===== config.mk =====
export PLATFORM = ihp-sg13g2
export DESIGN_NAME = ram_arbiter_flat
export DESIGN_NICKNAME = d
export VERILOG_FILES = /design/src/rtl/ram_arbiter_if.sv /design/src/rtl/ram_arbiter.sv /design/src/flat_wrapper.sv
export SDC_FILE = /design/constraint.sdc
export NUM_CORES = 1
export LEC_CHECK = 0
export BUFFER_PORTS_ARGS = -buffer_cell sg13g2_buf_4
export CAP_MARGIN = 20
export CORE_MARGIN = 20
export CORE_UTILIZATION = 40
export CTS_CLUSTER_DIAMETER = 40
export DETAILED_ROUTE_END_ITERATION = 8
export GPL_TIMING_DRIVEN = 0
export PLACE_DENSITY = 0.83
export SLEW_MARGIN = 40
export SYNTH_ARGS = -nofsm -noshare
export SYNTH_HDL_FRONTEND = slang
export SYNTH_SLANG_ARGS = --single-unit

===== constraint.sdc =====
create_clock -name clock -period 1.4 [get_ports clock]
set_input_delay 0 -clock clock [delete_from_list [all_inputs] [get_ports clock]]
set_output_delay 0 -clock clock [all_outputs]
set_load 0.005 [all_outputs]

===== src/rtl/ram_arbiter_if.sv =====
// Bundle of the two requester ports and the single RAM port shared by ram_arbiter.
// The slave view is taken by the arbiter; the master view belongs to requesters and the RAM.
interface ram_arbiter_if #(
    parameter int unsigned WIDTH = 32
);
    logic             req0;
    logic             we0;
    logic             lock0;
    logic [WIDTH-1:0] addr0;
    logic [WIDTH-1:0] wdata0;
    logic             gnt0;
    logic             rvalid0;
    logic [WIDTH-1:0] rdata0;

    logic             req1;
    logic             we1;
    logic             lock1;
    logic [WIDTH-1:0] addr1;
    logic [WIDTH-1:0] wdata1;
    logic             gnt1;
    logic             rvalid1;
    logic [WIDTH-1:0] rdata1;

    logic [WIDTH-1:0] ramaddress;
    logic [WIDTH-1:0] writeramdata;
    logic             writeram;
    logic [WIDTH-1:0] readramdata;

    modport slave (
        input  req0, we0, lock0, addr0, wdata0,
        output gnt0, rvalid0, rdata0,
        input  req1, we1, lock1, addr1, wdata1,
        output gnt1, rvalid1, rdata1,
        output ramaddress, writeramdata, writeram,
        input  readramdata
    );

    modport master (
        output req0, we0, lock0, addr0, wdata0,
        input  gnt0, rvalid0, rdata0,
        output req1, we1, lock1, addr1, wdata1,
        input  gnt1, rvalid1, rdata1,
        input  ramaddress, writeramdata, writeram,
        output readramdata
    );
endinterface


===== src/rtl/ram_arbiter.sv =====
// Two-port arbiter in front of a single-port data RAM: round-robin or fixed priority,
// optional locked bursts capped at MAXBURST, and registered read return with a valid strobe.
module ram_arbiter #(
    parameter int unsigned WIDTH      = 32,
    parameter int unsigned FIXED_PRIO = 0,
    parameter int unsigned MAXBURST   = 8
) (
    input  logic          clock,
    input  logic          nreset,
    ram_arbiter_if.slave  bus
);
    localparam int unsigned CW = $clog2(MAXBURST + 1);

    typedef enum logic [1:0] {
        OWN_NONE = 2'd0,
        OWN_0    = 2'd1,
        OWN_1    = 2'd2
    } owner_e;

    owner_e           owner_q, owner_d;
    logic [CW-1:0]    burstcnt_q, burstcnt_d;
    logic             last_q, last_d;
    logic             hand_q, hand_d;
    logic             hand_port_q, hand_port_d;
    logic             rvalid0_q, rvalid1_q;
    logic [WIDTH-1:0] rdata0_q, rdata1_q;

    logic             gnt0_c, gnt1_c, pick1_c;
    logic             gport_c, glock_c;
    owner_e           gown_c;
    int unsigned      cnt_next_c;

    // A burst that just hit its cap hands the next tie to the other port, whatever the priority mode.
    always_comb begin
        pick1_c = 1'b0;
        gnt0_c  = 1'b0;
        gnt1_c  = 1'b0;
        if (hand_q) begin
            pick1_c = ~hand_port_q;
        end else if (FIXED_PRIO != 0) begin
            pick1_c = 1'b0;
        end else begin
            pick1_c = ~last_q;
        end
        if (nreset) begin
            if (owner_q == OWN_0 && bus.req0) begin
                gnt0_c = 1'b1;
            end else if (owner_q == OWN_1 && bus.req1) begin
                gnt1_c = 1'b1;
            end else if (bus.req0 && bus.req1) begin
                gnt0_c = ~pick1_c;
                gnt1_c = pick1_c;
            end else begin
                gnt0_c = bus.req0;
                gnt1_c = bus.req1;
            end
        end
    end

    // Ownership/burst bookkeeping; a count inherited from the other port's burst restarts at zero.
    always_comb begin
        owner_d     = OWN_NONE;
        burstcnt_d  = '0;
        last_d      = last_q;
        hand_d      = 1'b0;
        hand_port_d = hand_port_q;
        gport_c     = gnt1_c;
        gown_c      = gnt1_c ? OWN_1 : OWN_0;
        glock_c     = gnt1_c ? bus.lock1 : bus.lock0;
        cnt_next_c  = 32'd1;
        if (owner_q == gown_c) begin
            cnt_next_c = 32'(burstcnt_q) + 32'd1;
        end
        if (gnt0_c || gnt1_c) begin
            last_d = gport_c;
            if (glock_c && cnt_next_c < MAXBURST) begin
                owner_d    = gown_c;
                burstcnt_d = CW'(cnt_next_c);
            end else if (glock_c) begin
                hand_d      = 1'b1;
                hand_port_d = gport_c;
            end
        end
    end

    always_ff @(posedge clock or negedge nreset) begin
        if (!nreset) begin
            owner_q     <= OWN_NONE;
            burstcnt_q  <= '0;
            last_q      <= 1'b1;
            hand_q      <= 1'b0;
            hand_port_q <= 1'b0;
        end else begin
            owner_q     <= owner_d;
            burstcnt_q  <= burstcnt_d;
            last_q      <= last_d;
            hand_q      <= hand_d;
            hand_port_q <= hand_port_d;
        end
    end

    // RAM pins follow the granted port and rest at zero otherwise.
    always_comb begin
        bus.ramaddress   = '0;
        bus.writeramdata = '0;
        bus.writeram     = 1'b0;
        if (gnt0_c) begin
            bus.ramaddress   = bus.addr0;
            bus.writeramdata = bus.wdata0;
            bus.writeram     = bus.we0;
        end else if (gnt1_c) begin
            bus.ramaddress   = bus.addr1;
            bus.writeramdata = bus.wdata1;
            bus.writeram     = bus.we1;
        end
    end

    always_ff @(posedge clock or negedge nreset) begin
        if (!nreset) begin
            rvalid0_q <= 1'b0;
            rvalid1_q <= 1'b0;
            rdata0_q  <= '0;
            rdata1_q  <= '0;
        end else begin
            rvalid0_q <= gnt0_c & ~bus.we0;
            rvalid1_q <= gnt1_c & ~bus.we1;
            if (gnt0_c && !bus.we0) begin
                rdata0_q <= bus.readramdata;
            end
            if (gnt1_c && !bus.we1) begin
                rdata1_q <= bus.readramdata;
            end
        end
    end

    assign bus.gnt0    = gnt0_c;
    assign bus.gnt1    = gnt1_c;
    assign bus.rvalid0 = rvalid0_q;
    assign bus.rvalid1 = rvalid1_q;
    assign bus.rdata0  = rdata0_q;
    assign bus.rdata1  = rdata1_q;
endmodule


===== src/flat_wrapper.sv =====
// flat-port wrapper written by rule: the top's interface ports become plain ports
module ram_arbiter_flat 
#(
    parameter int unsigned WIDTH      = 32,
    parameter int unsigned FIXED_PRIO = 0,
    parameter int unsigned MAXBURST   = 8
)
  (clock, nreset, bus_req0, bus_we0, bus_lock0, bus_addr0, bus_wdata0, bus_gnt0, bus_rvalid0, bus_rdata0, bus_req1, bus_we1, bus_lock1, bus_addr1, bus_wdata1, bus_gnt1, bus_rvalid1, bus_rdata1, bus_ramaddress, bus_writeramdata, bus_writeram, bus_readramdata);
  ram_arbiter_if #(.WIDTH(WIDTH)) bus_i ();
  input  logic clock;
  input  logic nreset;
  input wire logic [$bits(bus_i.req0)-1:0] bus_req0;
  input wire logic [$bits(bus_i.we0)-1:0] bus_we0;
  input wire logic [$bits(bus_i.lock0)-1:0] bus_lock0;
  input wire logic [$bits(bus_i.addr0)-1:0] bus_addr0;
  input wire logic [$bits(bus_i.wdata0)-1:0] bus_wdata0;
  output wire logic [$bits(bus_i.gnt0)-1:0] bus_gnt0;
  output wire logic [$bits(bus_i.rvalid0)-1:0] bus_rvalid0;
  output wire logic [$bits(bus_i.rdata0)-1:0] bus_rdata0;
  input wire logic [$bits(bus_i.req1)-1:0] bus_req1;
  input wire logic [$bits(bus_i.we1)-1:0] bus_we1;
  input wire logic [$bits(bus_i.lock1)-1:0] bus_lock1;
  input wire logic [$bits(bus_i.addr1)-1:0] bus_addr1;
  input wire logic [$bits(bus_i.wdata1)-1:0] bus_wdata1;
  output wire logic [$bits(bus_i.gnt1)-1:0] bus_gnt1;
  output wire logic [$bits(bus_i.rvalid1)-1:0] bus_rvalid1;
  output wire logic [$bits(bus_i.rdata1)-1:0] bus_rdata1;
  output wire logic [$bits(bus_i.ramaddress)-1:0] bus_ramaddress;
  output wire logic [$bits(bus_i.writeramdata)-1:0] bus_writeramdata;
  output wire logic [$bits(bus_i.writeram)-1:0] bus_writeram;
  input wire logic [$bits(bus_i.readramdata)-1:0] bus_readramdata;
  assign bus_i.req0 = bus_req0;
  assign bus_i.we0 = bus_we0;
  assign bus_i.lock0 = bus_lock0;
  assign bus_i.addr0 = bus_addr0;
  assign bus_i.wdata0 = bus_wdata0;
  assign bus_gnt0 = bus_i.gnt0;
  assign bus_rvalid0 = bus_i.rvalid0;
  assign bus_rdata0 = bus_i.rdata0;
  assign bus_i.req1 = bus_req1;
  assign bus_i.we1 = bus_we1;
  assign bus_i.lock1 = bus_lock1;
  assign bus_i.addr1 = bus_addr1;
  assign bus_i.wdata1 = bus_wdata1;
  assign bus_gnt1 = bus_i.gnt1;
  assign bus_rvalid1 = bus_i.rvalid1;
  assign bus_rdata1 = bus_i.rdata1;
  assign bus_ramaddress = bus_i.ramaddress;
  assign bus_writeramdata = bus_i.writeramdata;
  assign bus_writeram = bus_i.writeram;
  assign bus_i.readramdata = bus_readramdata;
  ram_arbiter #(.WIDTH(WIDTH), .FIXED_PRIO(FIXED_PRIO), .MAXBURST(MAXBURST)) u_core (.clock(clock), .nreset(nreset), .bus(bus_i));
endmodule

==> impl_metrics.json <==
{
  "dp.cells": 727,
  "antenna_found_initial": 0,
  "hold_violations": 0,
  "routed_wl_um": 26800,
  "synth_compound_area_share_pct": 9.42,
  "track_usage_pct": 12.1,
  "grt_max_degree": 17,
  "dp_hpwl_um": 20700,
  "tapCellCount": 0,
  "wl_metal2_um": 13700,
  "synth_comb_area_leader": "multiplexers",
  "violations": "fanout limit, setup timing",
  "design.core.area_sq_um": 16900,
  "ios": 301,
  "yosysWarnings": 1,
  "power.density_nw_per_um2": 518,
  "worstPathMaxFanout": 8,
  "cp.required_ns": 1.40,
  "cts_tree": "built",
  "row_count": 34,
  "nFillCells": 584,
  "synthMuxAreaShare_pct": 16.7,
  "slowest_delay_ns": 0.18,
  "wl_per_cell_um": 33.4,
  "cp-start-kind": "flop",
  "ys_seq_elements": 74,
  "worst-path-buf-inv": 5,
  "die_y_um": 172,
  "layout_min_cycle_time_ns": 1.50,
  "ant_nets": 0,
  "leakage_nw": 406,
  "syn_nets": 562,
  "cp_top_family": "buffers and inverters",
  "final_nets": 966,
  "clock-root-buffer": "buf_4",
  "htree_levels": 4,
  "netlist_area_sq_um": 6950,
  "syn_inst": 394,
  "drcViolationCount": 0,
  "wl_metal4_um": 895,
  "initial_utilization_pct": 41.1,
  "irDropWorstVdd_v": 0.00916,
  "cts-buffers-inserted": 17,
  "synthDistinctLibCells": 26,
  "maxClockFrequency_ghz": 0.668,
  "hold_path_class": "in2reg",
  "rsz0062_at_grt": "true",
  "clk_pin_slew_ns": 0.03,
  "finalCritPeriodShare_pct": 107,
  "fin_ws_ns": -0.0979,
  "worst_pin_slew_ns": 0.245,
  "first_global_vias": 4497,
  "maxCapViolCount": 0,
  "r2r_slack_ns": 0.06,
  "port_buffers": 300,
  "finalSetupViolations": 53,
  "metal3_length_um": 12300,
  "outcome": "complete, but fails checks",
  "dr.first_iter.drc_count": 206,
  "antenna_cells": 0,
  "grt_overflow": 0,
  "final_layout_size_suffix_gt1_share_pct": 48.3,
  "cts_sinks": 74,
  "worstSkewPairLatency_ns": 0.33,
  "critical_path_class": "reg2out",
  "clockBufferDepth": 2,
  "synthXorXnorAreaFrac_pct": 0.418,
  "syn_to_final_growth_pct": 91.4,
  "grt_pass1_wl_um": 37400,
  "slew-limit-headroom_pct": 90.2,
  "skew_ns": 0.00419,
  "via_per_inst": 5.31,
  "dpl-instance-area_sq_um": 11500,
  "finalMaxSlewViolations": 0,
  "mostFrequentLayoutCells": "304 x buf_4, 76 x inv_1, 73 x dfrbpq_1",
  "final_common_cell": "buf_4",
  "dpl_worst_slack_ns": -0.250,
  "worstPathArrival_ns": 1.50,
  "ys_seq_area_share_pct": 52.2,
  "num_vias": 4260,
  "cpMaxStageDelayCell": "dfrbpq_1",
  "die_w_um": 172,
  "fin_cells": 802,
  "setup_tns_ns": -2.03,
  "fin_area_sq_um": 13300,
  "yosys.area_share.simple_pct": 10.3,
  "place.gp.congestion": 0.666,
  "die_area_sq_um": 29500,
  "first_pass_iters": 4,
  "syn_area_per_cell_sq_um": 17.6,
  "worstSetupEndpointType": "primary output",
  "drv_fanout": 1,
  "crit_chain": "nor2b_2 > or3_1 > nand3_1 > nand2_2 > buf_8 > buf_16 > buf_8 > buf_16 > o21ai_1 > buf_4"
}
==> per-layer routing <==
metal	part of all wire (%)	up-vias	GRT usage, %
Metal2	51	1991	29.4
Metal5	0.026	-	0
Metal1	-	2145	-
Metal4	3.3	2	0.438
Metal3	46	122	19.6
==> cell type report <==
class                           count  area, sq um  share of cell area [%]
Buffer                             22          533                    4.01
Timing Repair Buffer              385         5700                    42.8
Clock buffer                       17          392                    2.95
Clock inverter                      6         32.7                   0.245
Sequential cell                    74         3630                    27.3
Inverter                           71          388                    2.92
Multi-Input combinational cell    227         2630                    19.8
==> worst register-to-register path, delay by kind of cell, from the launching register on <==
kind / cells / stage delay [ns]
buf+inv: 5 / 0.46
simple gates: 4 / 0.40
flops: 1 / 0.19
mux: 1 / 0.18
==> state kept, by name (all words and copies together), names as in the netlist <==
signal              count
u_core.burstcnt_q       3
u_core.bus.rdata0      32
u_core.bus.rdata1      32
u_core.bus.rvalid0      1
u_core.bus.rvalid1      1
u_core.hand_port_q      1
u_core.hand_q           1
u_core.last_q           1
u_core.owner_q          2
==> path summary, 6_finish.rpt <==
kind                                     from               endpoint  cells after the start
min                                  bus_req1   u_core.burstcnt_q[0]                      5
max reg2reg                 u_core.owner_q[0]  u_core.bus.rdata1[17]                     10
max                         u_core.owner_q[0]   bus_writeramdata[19]                     10
max in group asynchronous              nreset  u_core.bus.rdata1[26]                      4
min in group asynchronous              nreset  u_core.bus.rdata1[31]                      3
min reg2reg                u_core.hand_port_q     u_core.hand_port_q                      2
==> timing repair <==
item                                   CTS  global route
cloned                                   0             0
endpoints found under the hold margin   72             0
setup buffers                            6            10
setup endpoints to repair               82           108
pin swaps                               22            18
gates resized for setup                 70            22
hold buffers                            36             0
==> cell usage after synthesis, drive strengths merged <==
cell / count / area [sq um]
nand3b: 1 / 12.7
buf: 22 / 377
inv: 71 / 388
xnor2: 2 / 29.0
nor3: 4 / 43.5
o21ai: 66 / 599
mux2: 64 / 1160
nor2b: 7 / 70.8
nand2b: 1 / 9.07
and2: 3 / 27.2
a21oi: 2 / 23.6
dfrbpq: 74 / 3630
or3: 1 / 12.7
nand2: 68 / 497
nand3: 3 / 27.2
nor2: 2 / 14.5
a22oi: 3 / 32.5
==> through the flow <==
step | hold WS [ns] | total power, mW | utilization (%)
2_1_floorplan | 0.0715 | 4.02 | -
3_3_place_gp | 0.163 | 5.14 | 66.9
3_5_place_dp | 0.164 | 5.22 | 68.3
4_1_cts | 0.0370 | 6.80 | 76.9
5_1_grt | 0.0696 | 7.13 | 78.7
6_report | 0.0492 | 6.90 | 78.7
==> where the power goes <==
part / internal (mW) / switching, mW
Combinational: 1.22 / 0.604
Sequential: 3.42 / 0.193
Clock: 0.873 / 0.580
Total: 5.52 / 1.38
==> kinds of logic (layout without fill, tap and decap cells) <==
logic type      Yosys count  after routing
simple gates             90             90
compound gates           71             71
buf+inv                  93            501
mux                      64             64
flops                    74             74
xor+xnor                  2              2
Power figures use the tool's default switching activity.
